<file path="config.mk">
export PLATFORM = asap7
export DESIGN_NAME = ram_arbiter
export DESIGN_NICKNAME = d
export VERILOG_FILES = /design/src/rtl/ram_arb_pkg.sv /design/src/rtl/ram_arbiter_rr_arb2.sv /design/src/rtl/ram_arbiter.sv
export SDC_FILE = /design/constraint.sdc
export NUM_CORES = 1
export LEC_CHECK = 0
export BUFFER_PORTS_ARGS = -buffer_cell BUFx2_ASAP7_75t_R
export CAP_MARGIN = 20
export CELL_PAD_IN_SITES_DETAIL_PLACEMENT = 0
export CELL_PAD_IN_SITES_GLOBAL_PLACEMENT = 1
export CORE_MARGIN = 0.75
export CORE_UTILIZATION = 30
export CORNER = BC
export CTS_BUF_LIST = BUFx2_ASAP7_75t_R BUFx4_ASAP7_75t_R BUFx8_ASAP7_75t_R
export CTS_CLUSTER_DIAMETER = 10
export CTS_CLUSTER_SIZE = 14
export DETAILED_ROUTE_END_ITERATION = 10
export PLACE_DENSITY_LB_ADDON = 0.1
export SLEW_MARGIN = 10
export SYNTH_ARGS = -nofsm -noshare
export SYNTH_HDL_FRONTEND = slang
export SYNTH_HIERARCHICAL = 1
export SYNTH_MINIMUM_KEEP_SIZE = 0
export SYNTH_SLANG_ARGS = --single-unit
</file>
<file path="constraint.sdc">
# times in ps, capacitances in fF
create_clock -name clk -period 510 [get_ports clk]
set_input_delay 76.5 -clock clk [delete_from_list [all_inputs] [get_ports clk]]
set_output_delay 76.5 -clock clk [all_outputs]
set_load 2 [all_outputs]
</file>
<file path="src/rtl/ram_arb_pkg.sv">
// Shared types and sizes for the two-port RAM arbiter and its RAM.
package ram_arb_pkg;

    localparam int RAM_AW = 5;
    localparam int RAM_DW = 8;

    typedef enum logic [1:0] {
        S_IDLE   = 2'd0,
        S_ACCESS = 2'd1,
        S_RESP   = 2'd2
    } state_t;

endpackage

</file>
<file path="src/rtl/ram_arbiter_rr_arb2.sv">
// Two-way round-robin picker; masked requests are ignored and a tie
// goes to the port that did not win last time.
module rr_arb2 (
    input  logic [1:0] req,
    input  logic       last,
    input  logic [1:0] mask,
    output logic       gnt_valid,
    output logic       gnt_id
);

    logic [1:0] eff_s;

    // Resolve the effective request vector to a single winner
    always_comb begin
        eff_s     = req & ~mask;
        gnt_valid = |eff_s;
        case (eff_s)
            2'b01:   gnt_id = 1'b0;
            2'b10:   gnt_id = 1'b1;
            2'b11:   gnt_id = ~last;
            default: gnt_id = 1'b0;
        endcase
    end

endmodule

</file>
<file path="src/rtl/ram_arbiter.sv">
// Shares one single-port RAM between two req/ack ports with round-robin
// arbitration, sequencing the RAM strobes and returning read data on ack.
module ram_arbiter
    import ram_arb_pkg::*;
#(
    parameter int AW = RAM_AW,
    parameter int DW = RAM_DW
) (
    input  logic          clk,
    input  logic          rst,
    input  logic          req0,
    input  logic          req1,
    input  logic          we0,
    input  logic          we1,
    input  logic [AW-1:0] addr0,
    input  logic [AW-1:0] addr1,
    input  logic [DW-1:0] wdata0,
    input  logic [DW-1:0] wdata1,
    output logic          ack0,
    output logic          ack1,
    output logic [DW-1:0] rdata0,
    output logic [DW-1:0] rdata1,
    output logic          ram_rst,
    output logic          ram_cs,
    output logic          ram_wrt,
    output logic          ram_rd,
    output logic [AW-1:0] ram_addr,
    output logic [DW-1:0] ram_wdata,
    input  logic [DW-1:0] ram_rdata,
    output logic          busy
);

    state_t        state_q, state_d;
    logic          last_q, last_d;
    logic          grant_q, grant_d;
    logic          we_q, we_d;
    logic [AW-1:0] addr_q, addr_d;
    logic [DW-1:0] wdata_q, wdata_d;
    logic [DW-1:0] rdata0_q, rdata0_d;
    logic [DW-1:0] rdata1_q, rdata1_d;

    logic [1:0]    arb_mask_s;
    logic          gnt_valid_s;
    logic          gnt_id_s;
    logic          in_access_s;
    logic          in_resp_s;

    // In RESP the port being acked must not win again this cycle
    assign arb_mask_s = (state_q == S_RESP) ? (grant_q ? 2'b10 : 2'b01) : 2'b00;

    rr_arb2 u_arb (
        .req       ({req1, req0}),
        .last      (last_q),
        .mask      (arb_mask_s),
        .gnt_valid (gnt_valid_s),
        .gnt_id    (gnt_id_s)
    );

    // Next-state, command latch and read-data capture
    always_comb begin
        state_d  = state_q;
        last_d   = last_q;
        grant_d  = grant_q;
        we_d     = we_q;
        addr_d   = addr_q;
        wdata_d  = wdata_q;
        rdata0_d = rdata0_q;
        rdata1_d = rdata1_q;

        case (state_q)
            S_IDLE: begin
                if (gnt_valid_s) begin
                    state_d = S_ACCESS;
                end else begin
                    state_d = S_IDLE;
                end
            end
            S_ACCESS: begin
                state_d = S_RESP;
            end
            S_RESP: begin
                if (!we_q) begin
                    if (grant_q) begin
                        rdata1_d = ram_rdata;
                    end else begin
                        rdata0_d = ram_rdata;
                    end
                end else begin
                    rdata0_d = rdata0_q;
                end
                if (gnt_valid_s) begin
                    state_d = S_ACCESS;
                end else begin
                    state_d = S_IDLE;
                end
            end
            default: begin
                state_d = S_IDLE;
            end
        endcase

        // Any new grant (from IDLE or RESP) latches the winner's command
        if ((state_q == S_IDLE || state_q == S_RESP) && gnt_valid_s) begin
            last_d  = gnt_id_s;
            grant_d = gnt_id_s;
            we_d    = gnt_id_s ? we1    : we0;
            addr_d  = gnt_id_s ? addr1  : addr0;
            wdata_d = gnt_id_s ? wdata1 : wdata0;
        end else begin
            last_d  = last_q;
        end
    end

    // State and datapath registers with synchronous reset
    always_ff @(posedge clk) begin
        if (rst) begin
            state_q  <= S_IDLE;
            last_q   <= 1'b1;
            grant_q  <= 1'b0;
            we_q     <= 1'b0;
            addr_q   <= '0;
            wdata_q  <= '0;
            rdata0_q <= '0;
            rdata1_q <= '0;
        end else begin
            state_q  <= state_d;
            last_q   <= last_d;
            grant_q  <= grant_d;
            we_q     <= we_d;
            addr_q   <= addr_d;
            wdata_q  <= wdata_d;
            rdata0_q <= rdata0_d;
            rdata1_q <= rdata1_d;
        end
    end

    assign in_access_s = (state_q == S_ACCESS) && !rst;
    assign in_resp_s   = (state_q == S_RESP) && !rst;

    assign ram_rst   = rst;
    assign ram_cs    = rst | (state_q == S_ACCESS);
    assign ram_wrt   = in_access_s & we_q;
    assign ram_rd    = in_access_s & ~we_q;
    assign ram_addr  = addr_q;
    assign ram_wdata = wdata_q;

    assign ack0 = in_resp_s & ~grant_q;
    assign ack1 = in_resp_s & grant_q;

    // Read results bypass straight from the RAM during their ack cycle
    assign rdata0 = (ack0 && !we_q) ? ram_rdata : rdata0_q;
    assign rdata1 = (ack1 && !we_q) ? ram_rdata : rdata1_q;

    assign busy = (state_q != S_IDLE);

endmodule

</file>
==> impl_metrics.csv, run 1 <==
group,metric,value,unit
routing,avgViaCountPerCell,5.63,
global_routing,first_global_vias,2099,
sta,period_share,0.602,
floorplanning,core_area,86.8,sq um
floorplanning,start_util,0.311,
worst_setup_path,critPathArrivalTime,231,ps
pwr,total_power,219,uW
routing,dr.pass1.iters,3,
flow_run,cap_viol_max_count,0,
worst_setup_path,ff2ff_path_depth,8,
routing,wl,548,um
sta,max_freq,3.26,GHz
worst_hold_path,worstHoldEndpoint,"ram_wdata[4]$_SDFFE_PP0P_",
floorplanning,die-area,121,sq um
worst_setup_path,cpPeakStageDelay,47,ps
pwr,ir_drop,1580,uV
worst_setup_path,path_cells,"BUFx2 -> INVx2 -> AND4x2 -> OA21x2 -> BUFx2",
synth,synth_seq_cells,34,
synth,yosysWarningCount,33,
sta,timing_hold_violations_final,0,
global_routing,grt_usage,0.0571,
run_status,outcome,"completed",
floorplanning,rows,34,
worst_setup_path,cp-startpoint,"rst",
placement,dp_hpwl,410,um
sta,slew_viol_final,0,
synth,synth_fa_ha_area_frac,0,
placement,io_buffer_count,75,
pwr,power_density,6450,mW/mm^2
worst_setup_path,crit_path_end_kind,"primary output",
sta,rsz0062_at_grt,"no",
worst_setup_path,cp_data_required_time,434,ps
cts,cts_tree,"done",
placement,place_inst,350,
synth,yosysSeqAreaShare,0.368,
cts,cts-htree-levels,2,
synth,synth-simple-area-share,0.186,
floorplanning,io-pin-count,76,
cells_and_area,drive_gt1_frac,0.526,
sta,setup-violations-final,0,
routing,m4_length,60,um
worst_setup_path,worstReg2RegEnd,"grant_q$_SDFFE_PP0P_",
placement,dpl_worst_slack,202,ps
routing,dr_wl_m3,238,um
synth,synth_fp_nets,258,
synth,synth_compound_area_frac,0.311,
worst_setup_path,start_kind,"primary input",
global_routing,grt_pass1_wl,907,um
cells_and_area,syn_to_final_growth,25.8,%
sta,setup_tns,0,ps
routing,vias,2009,
worst_setup_path,cpLargestDelayFamily,"buffers and inverters",
cells_and_area,fin_nets,329,
routing,wl_m2,226,um
cts,clockBufferDepth,2,
sta,slew-limit-headroom,0.629,
pwr,p_leak,20.7,nW
sta,worst_pin_slew,119,ps
synth,synth_xor_area_frac,0,
routing,wl_per_cell,1.54,um
synth,synth_area,27.0,sq um
cts,cts_hold_buf,0,
worst_hold_path,holdPathStages,1,
cells_and_area,n_antenna_cell,0,
worst_hold_path,worstHoldStart,"ram_wdata[4]$_SDFFE_PP0P_",
synth,syn_inst,218,
cts,cts_root_buf,"BUFx2",
synth,synth_comb_area_leader,"compound AO/OA/AOI/OAI gates",
routing,top_layer_used,"M5",
routing,drtIter0Drc,39,
cells_and_area,fin_cells,357,
worst_setup_path,crit_type,"primary input to primary output",
global_routing,grt_start_max_net_pins,21,
synth,avgSynthCellArea,0.124,sq um
sta,post-route-min-period,307,ps
cts,cts.sinks,34,
sta,worst_slack,203,ps
worst_setup_path,cp_slowest_cell,"AND4x2",
worst_hold_path,hold_class,"flip-flop to flip-flop",
cts,postCtsSetupBuffers,0,
global_routing,overflow,0,
worst_setup_path,reg2reg_slack,267,ps
cts,cts_resized,0,
routing,antenna_left,0,
floorplanning,die_h,11.0,um
worst_setup_path,crit_top_cell,"BUFx2",
cells_and_area,fin_util,0.391,
floorplanning,die_w,11.0,um
sta,fin_skew,3.71,ps
placement,gp_congestion,0.506,
cts,cts_buffers,5,
cts,clock_latency,38,ps
worst_setup_path,r2r_start,"state_q[1]$_SDFF_PP0_",
worst_setup_path,crit_fanout,20,
worst_setup_path,critPathBufInv,3,
synth,yosys.cell_types.count,24,
cts,clkTransAtPathRegs,21,ps
routing,drc,0,
## synthesized netlist by cell type
cell type / n / area share
AOI211x1: 14 / 0.091
NAND2x1: 20 / 0.065
OA21x2: 16 / 0.061
AO21x1: 2 / 0.0065
BUFx4f: 1 / 0.0043
BUFx6f: 4 / 0.022
AO22x1: 12 / 0.058
OR4x2: 2 / 0.0086
AND4x2: 2 / 0.0086
AO22x2: 4 / 0.022
AOI21x1: 1 / 0.0043
AND2x2: 6 / 0.019
AND2x4: 2 / 0.011
OR2x2: 17 / 0.055
INVx2: 2 / 0.0043
BUFx3: 1 / 0.0032
INVx4: 2 / 0.0065
DFFHQNx1: 34 / 0.37
AO21x2: 1 / 0.0038
AND3x1: 3 / 0.0097
INVx1: 49 / 0.079
BUFx2: 6 / 0.016
OR5x1: 2 / 0.0086
OA211x2: 15 / 0.065
## state kept, by name, indices dropped and copies added, names as in the netlist
name       count
last_q         1
grant_q        1
rdata0_q       8
ram_addr       5
state_q        2
rdata1_q       8
ram_wdata      8
we_q           1
## power by group
group / switching (mW) / total [mW] / internal, mW
combinational: 0.0282 / 0.0562 / 0.0281
clock: 0.0333 / 0.0479 / 0.0145
sequential: 0.00560 / 0.115 / 0.109
## per-stage QoR
stage / cell area (sq um) / hold slack [ps]
floorplan: 27.0 / 39.0
global placement: 33.2 / 40.2
detailed placement: 33.5 / 40.0
CTS: 33.9 / 41.0
global route: 33.9 / 42.0
finish: 33.9 / 40.5
## cells in the final DEF, fill, tap and decap left out
cell type   n
AO21x2      1
INVx2       4
INVx1      49
AOI211x1   14
DFFHQNx1   34
AND2x4      2
AO21x1      2
BUFx12f     1
AND4x2      2
OR5x1       2
AO22x1     12
BUFx2      80
NAND2x1    20
OR2x2      17
OA211x2    15
AO22x2      4
INVx4       2
OR4x2       2
OA21x2     16
AOI21x1     1
AND3x1      3
AND2x2      6
## cell type report
| type | instances | area, sq um |
|---|---|---|
| Fill cell | 490 | 52.8 |
| Multi-Input combinational cell | 119 | 13.4 |
| Sequential cell | 34 | 9.91 |
| Timing Repair Buffer | 76 | 5.73 |
| Inverter | 53 | 2.43 |
| Tap cell | 68 | 1.98 |
| Clock buffer | 5 | 0.365 |
| Clock inverter | 2 | 0.117 |
## per-layer routing
layer  up-vias  global-route usage
M7           -                   0
M6           0                   0
M5           0              0.0196
M4          39              0.0364
M3         116               0.105
M2         998               0.119
M1         856                   -
## kinds of logic after synthesis
group	Yosys count
compound gates	65
buf+inv	65
simple gates	54
flops	34
## how the worst max path moves through the flow
stage,end,slack [ps],cells after the start
CTS,rdata0[3],203,5
detailed placement,rdata0[3],202,5
global route,rdata0[3],196,5
floorplan,rdata0[0],260,5
finish,rdata0[3],203,5
global placement,rdata0[6],204,5
(Power assumes the default switching activity.)
==> run 2: changes to the inputs <==
==> constraint.sdc (replaced) <==
# times in ps, capacitances in fF
create_clock -name clk -period 250 [get_ports clk]
set_input_delay 37.5 -clock clk [delete_from_list [all_inputs] [get_ports clk]]
set_output_delay 37.5 -clock clk [all_outputs]
set_load 2 [all_outputs]
==> impl_metrics.csv, run 2 (synthesis results as in run 1) <==
group,metric,value,unit
global_routing,grt_usage,0.0581,
floorplanning,start_util,0.311,
placement,dpl_worst_slack,38.5,ps
run_status,outcome,"completed",
sta,worst_pin_slew,46.7,ps
routing,antenna_left,0,
routing,dr.pass1.iters,2,
worst_setup_path,r2r_start,"state_q[0]$_SDFF_PP0_",
global_routing,grt_start_max_net_pins,30,
cells_and_area,syn_to_final_growth,29.0,%
flow_run,cap_viol_max_count,0,
sta,timing_hold_violations_final,0,
global_routing,grt_util_m4,0.0307,
cts,cts_root_buf,"BUFx2",
cts,cts_tree,"done",
worst_hold_path,worstHoldStart,"ram_rdata[5]",
placement,io_buffer_count,75,
global_routing,use_m3,0.109,
sta,setup-violations-final,0,
placement,gp_congestion,0.519,
worst_setup_path,crit_path_end_kind,"primary output",
worst_setup_path,critPathArrivalTime,204,ps
worst_setup_path,crit_fanout,8,
routing,wl,558,um
sta,slew-limit-headroom,0.854,
cells_and_area,n_antenna_cell,0,
cts,cts_buffers,5,
global_routing,overflow,0,
global_routing,grt_use_m2,0.127,
cts,clockBufferDepth,2,
sta,rsz0062_at_grt,"no",
cts,cts.sinks,34,
global_routing,first_global_vias,2080,
cts,cts-htree-levels,2,
cts,clock_latency,37,ps
cts,cts_hold_buf,0,
floorplanning,die_w,11.0,um
floorplanning,rows,34,
pwr,power_density,13700,mW/mm^2
routing,wl_per_cell,1.52,um
cells_and_area,fin_nets,337,
worst_setup_path,cp_data_required_time,213,ps
placement,dp_hpwl,408,um
cells_and_area,mostFrequentLayoutCell,"BUFx2",
floorplanning,io-pin-count,76,
routing,avgViaCountPerCell,5.43,
pwr,ir_drop,2460,uV
worst_hold_path,hold_class,"primary input to flip-flop",
sta,setup_tns,0,ps
cells_and_area,layout_common_cells,"BUFx2, INVx1, DFFHQNx1",
routing,vias,1989,
cells_and_area,fin_util,0.401,
sta,slew_viol_final,0,
routing,drc,0,
worst_setup_path,crit_type,"flip-flop to primary output",
worst_setup_path,start_kind,"flip-flop",
routing,drtIter0Drc,35,
floorplanning,die_h,11.0,um
sta,hold-worst-slack,13.9,ps
floorplanning,core_area,86.8,sq um
global_routing,grt_busiest_layer,"M2",
pwr,total_power,476,uW
floorplanning,die-area,121,sq um
worst_setup_path,cp-startpoint,"grant_q$_SDFFE_PP0P_",
sta,fin_skew,2.47,ps
cts,clkTransAtPathRegs,26,ps
sta,max_freq,4.15,GHz
global_routing,grt_pass1_wl,917,um
sta,worst_slack,8.96,ps
sta,period_share,0.964,
pwr,p_leak,21.6,nW
sta,post-route-min-period,241,ps
cells_and_area,drive_gt1_frac,0.557,
[run 2: cell count changes in the layout (fill, tap and decap cells not counted), sizes merged]
cell,delta
BUF,+10
INV,-1
[run 2: critical path: stages, from the launching register on]
cell      delay (ps)
DFFHQNx1          50
INVx1             19
OR5x2             48
OR2x2             21
OA21x2            12
BUFx2             15
[run 2: power by group]
group | switching, mW | internal (mW)
Sequential | 0.0102 | 0.223
Combinational | 0.0596 | 0.0605
Clock | 0.0718 | 0.0513
[run 2: final timing paths]
path	cells past startpoint	slack (ps)	end
max	5	9	rdata0[3]
max reg2reg	8	29	ram_addr[4]$_SDFFE_PP0P_
min reg2reg	1	41	ram_wdata[1]$_SDFFE_PP0P_
min	2	14	rdata1_q[5]$_SDFFE_PP0P_
[run 2: cell type report]
class / instances / area, sq um
Tap cell: 68 / 1.98
Clock inverter: 1 / 0.0583
Sequential cell: 34 / 9.94
Timing Repair Buffer: 84 / 6.31
Multi-Input combinational cell: 119 / 13.4
Inverter: 53 / 2.45
Fill cell: 494 / 52.0
Clock buffer: 7 / 0.612
[run 2: per-layer routing]
layer,routed length [um],share of wire
M2,247,0.44
M3,243,0.44
M4,47,0.084
M5,20,0.036
M6,0,0
M7,0,0
[run 2: what timing repair did]
action | 4_1_cts | 5_1_grt
gates resized for setup | 3 | 2
endpoints found under the setup margin | 16 | 16
endpoints found under the hold margin | 0 | 0
pin swaps | 0 | 1
setup buffers | 0 | 5
[run 2: per-stage QoR]
| step | area, sq um | std cells |
|---|---|---|
| floorplan | 27.0 | 218 |
| finish | 34.8 | 366 |
| CTS | 34.3 | 361 |
| global placement | 33.6 | 353 |
| detailed placement | 33.6 | 353 |
| global route | 34.8 | 366 |
==> run 3: changes to the inputs <==
--- a/config.mk
+++ b/config.mk
@@ -5,7 +5,7 @@
 export SDC_FILE = /design/constraint.sdc
 export NUM_CORES = 1
 export LEC_CHECK = 0
-export BUFFER_PORTS_ARGS = -buffer_cell BUFx2_ASAP7_75t_R
+export BUFFER_PORTS_ARGS = -buffer_cell BUFx4_ASAP7_75t_R
 export CAP_MARGIN = 20
 export CELL_PAD_IN_SITES_DETAIL_PLACEMENT = 0
 export CELL_PAD_IN_SITES_GLOBAL_PLACEMENT = 1
@@ -16,6 +16,7 @@
 export CTS_CLUSTER_DIAMETER = 10
 export CTS_CLUSTER_SIZE = 14
 export DETAILED_ROUTE_END_ITERATION = 10
+export HOLD_SLACK_MARGIN = 5.0
 export PLACE_DENSITY_LB_ADDON = 0.1
 export SLEW_MARGIN = 10
 export SYNTH_ARGS = -nofsm -noshare
==> impl_metrics.csv, run 3 (synthesis results as in run 1) <==
group,metric,value,unit
run_status,outcome,"completed",
sta,worst_pin_slew,47.2,ps
pwr,p_seq_frac,0.478,
floorplanning,start_util,0.311,
sta,period_share,0.971,
cts,cts_root_buf,"BUFx2",
routing,wl_per_cell,1.54,um
routing,drc,0,
sta,timing_hold_violations_final,0,
worst_setup_path,critPathArrivalTime,205,ps
cells_and_area,layout_common_cells,"BUFx4, INVx1, DFFHQNx1",
cts,clockBufferDepth,2,
routing,dr_wl_m3,251,um
routing,dr.pass1.iters,4,
sta,max_freq,4.12,GHz
pwr,ir_drop,2240,uV
routing,vias,2035,
cts,cts.sinks,34,
cells_and_area,fill_cells,496,
pwr,p_switching,140,uW
global_routing,grt_pass1_wl,934,um
cells_and_area,n_antenna_cell,0,
worst_hold_path,hold_class,"primary input to flip-flop",
global_routing,grt_usage,0.0594,
worst_setup_path,crit_fanout,16,
worst_setup_path,start_kind,"flip-flop",
pwr,clkPwrFrac,0.241,
pwr,internal_power,347,uW
flow_run,cap_viol_max_count,0,
pwr,switching_share,0.287,
cells_and_area,drive_gt1_frac,0.549,
routing,wl,560,um
routing,wl_m2,225,um
cells_and_area,fin_util,0.423,
worst_setup_path,reg2reg_slack,31,ps
cts,clock_latency,38,ps
routing,avgViaCountPerCell,5.61,
global_routing,grt_start_max_net_pins,30,
cells_and_area,final_area,36.7,sq um
global_routing,grt_use_m2,0.122,
placement,post_dp_cell_area,35.7,sq um
floorplanning,die-area,121,sq um
routing,m4_length,55,um
worst_setup_path,crit_path_end_kind,"primary output",
global_routing,use_m3,0.111,
cells_and_area,syn_to_final_growth,36.2,%
floorplanning,die_w,11.0,um
sta,setup_tns,0,ps
cells_and_area,mostFrequentLayoutCell,"BUFx4",
pwr,comb_power_share,0.281,
cells_and_area,register_area,9.94,sq um
placement,dp_hpwl,409,um
global_routing,overflow,0,
pwr,p_leak,23.9,nW
sta,slew-limit-headroom,0.852,
cts,clkTransAtPathRegs,24,ps
sta,slew_viol_final,0,
floorplanning,io-pin-count,76,
floorplanning,rows,34,
cts,cts_tree,"done",
sta,hold-worst-slack,18.0,ps
sta,post-route-min-period,243,ps
routing,drtIter0Drc,19,
floorplanning,core_area,86.8,sq um
worst_setup_path,cp_data_required_time,213,ps
cts,cts_buffers,5,
global_routing,grt_busiest_layer,"M2",
cells_and_area,fin_nets,335,
pwr,power_density,13300,mW/mm^2
global_routing,first_global_vias,2104,
sta,rsz0062_at_grt,"no",
sta,fin_skew,2.79,ps
placement,gp_congestion,0.520,
routing,antenna_left,0,
placement,io_buffer_count,75,
floorplanning,die_h,11.0,um
worst_setup_path,crit_type,"flip-flop to primary output",
sta,setup-violations-final,0,
cts,cts-htree-levels,2,
global_routing,grt_util_m4,0.0340,
cells_and_area,multi_input_area,13.4,sq um
-- run 3: changes by cell type in the layout (fill, tap and decap cells not counted) --
cell   previous run  this run
BUFx2            81         5
BUFx4             0        75
BUFx3             8         6
INVx2             4         2
INVx1            48        49
INVx3             0         1
-- run 3: layout make-up --
| class | instances | share of cell area |
|---|---|---|
| clock buffers | 6 | 0.0147 |
| clock inverters | 1 | 0.00198 |
| inverters | 53 | 0.0663 |
| multi-input cells | 119 | 0.366 |
| flip-flops and latches | 34 | 0.271 |
| well taps | 68 | 0.0540 |
| repair buffers | 82 | 0.227 |
-- run 3: layer usage --
layer | share of wire | vias to the layer above
M2 | 0.40 | 1012
M5 | 0.052 | 0
M1 | - | 868
M3 | 0.45 | 119
M6 | 0 | 0
M4 | 0.098 | 36
M7 | 0 | -
-- run 3: worst paths after layout --
| check | startpoint | to | depth (start not counted) |
|---|---|---|---|
| setup reg to reg | state_q[0]$_SDFF_PP0_ | ram_wdata[5]$_SDFFE_PP0P_ | 8 |
| hold reg to reg | ram_wdata[4]$_SDFFE_PP0P_ | ram_wdata[4]$_SDFFE_PP0P_ | 1 |
| setup / recovery | state_q[1]$_SDFF_PP0_ | rdata0[3] | 5 |
| hold / removal | ram_rdata[5] | rdata1_q[5]$_SDFFE_PP0P_ | 2 |
-- run 3: what timing repair did --
action / 4_1_cts / 5_1_grt
setup buffers: 2 / 2
gates resized for setup: 3 / 1
endpoints found under the setup margin: 16 / 16
pin swaps: 0 / 2
hold buffers: 0 / 0
-- run 3: critical path, stage by stage (launching register included) --
cell,delay [ps]
DFFHQNx2,58
INVx4,10
AND2x4,14
AND4x2,40
OA21x2,23
BUFx4,18
-- run 3: power by group through the flow --
stage | Combinational, mW | Sequential [mW] | Clock [mW]
2_1_floorplan | 0.0823 | 0.239 | 0
3_3_place_gp | 0.133 | 0.242 | 0
4_1_cts | 0.137 | 0.233 | 0.120
3_5_place_dp | 0.133 | 0.242 | 0
5_1_grt | 0.144 | 0.234 | 0.126
6_report | 0.137 | 0.233 | 0.117
-- run 3: through the flow --
stage	worst slack, ps	total power, mW	instances
final	7.14	0.487	363
after global routing	0.302	0.504	363
after CTS	0.746	0.490	361
after detailed placement	33.1	0.375	352
after global placement	34.1	0.375	352
after floorplan	39.0	0.321	218
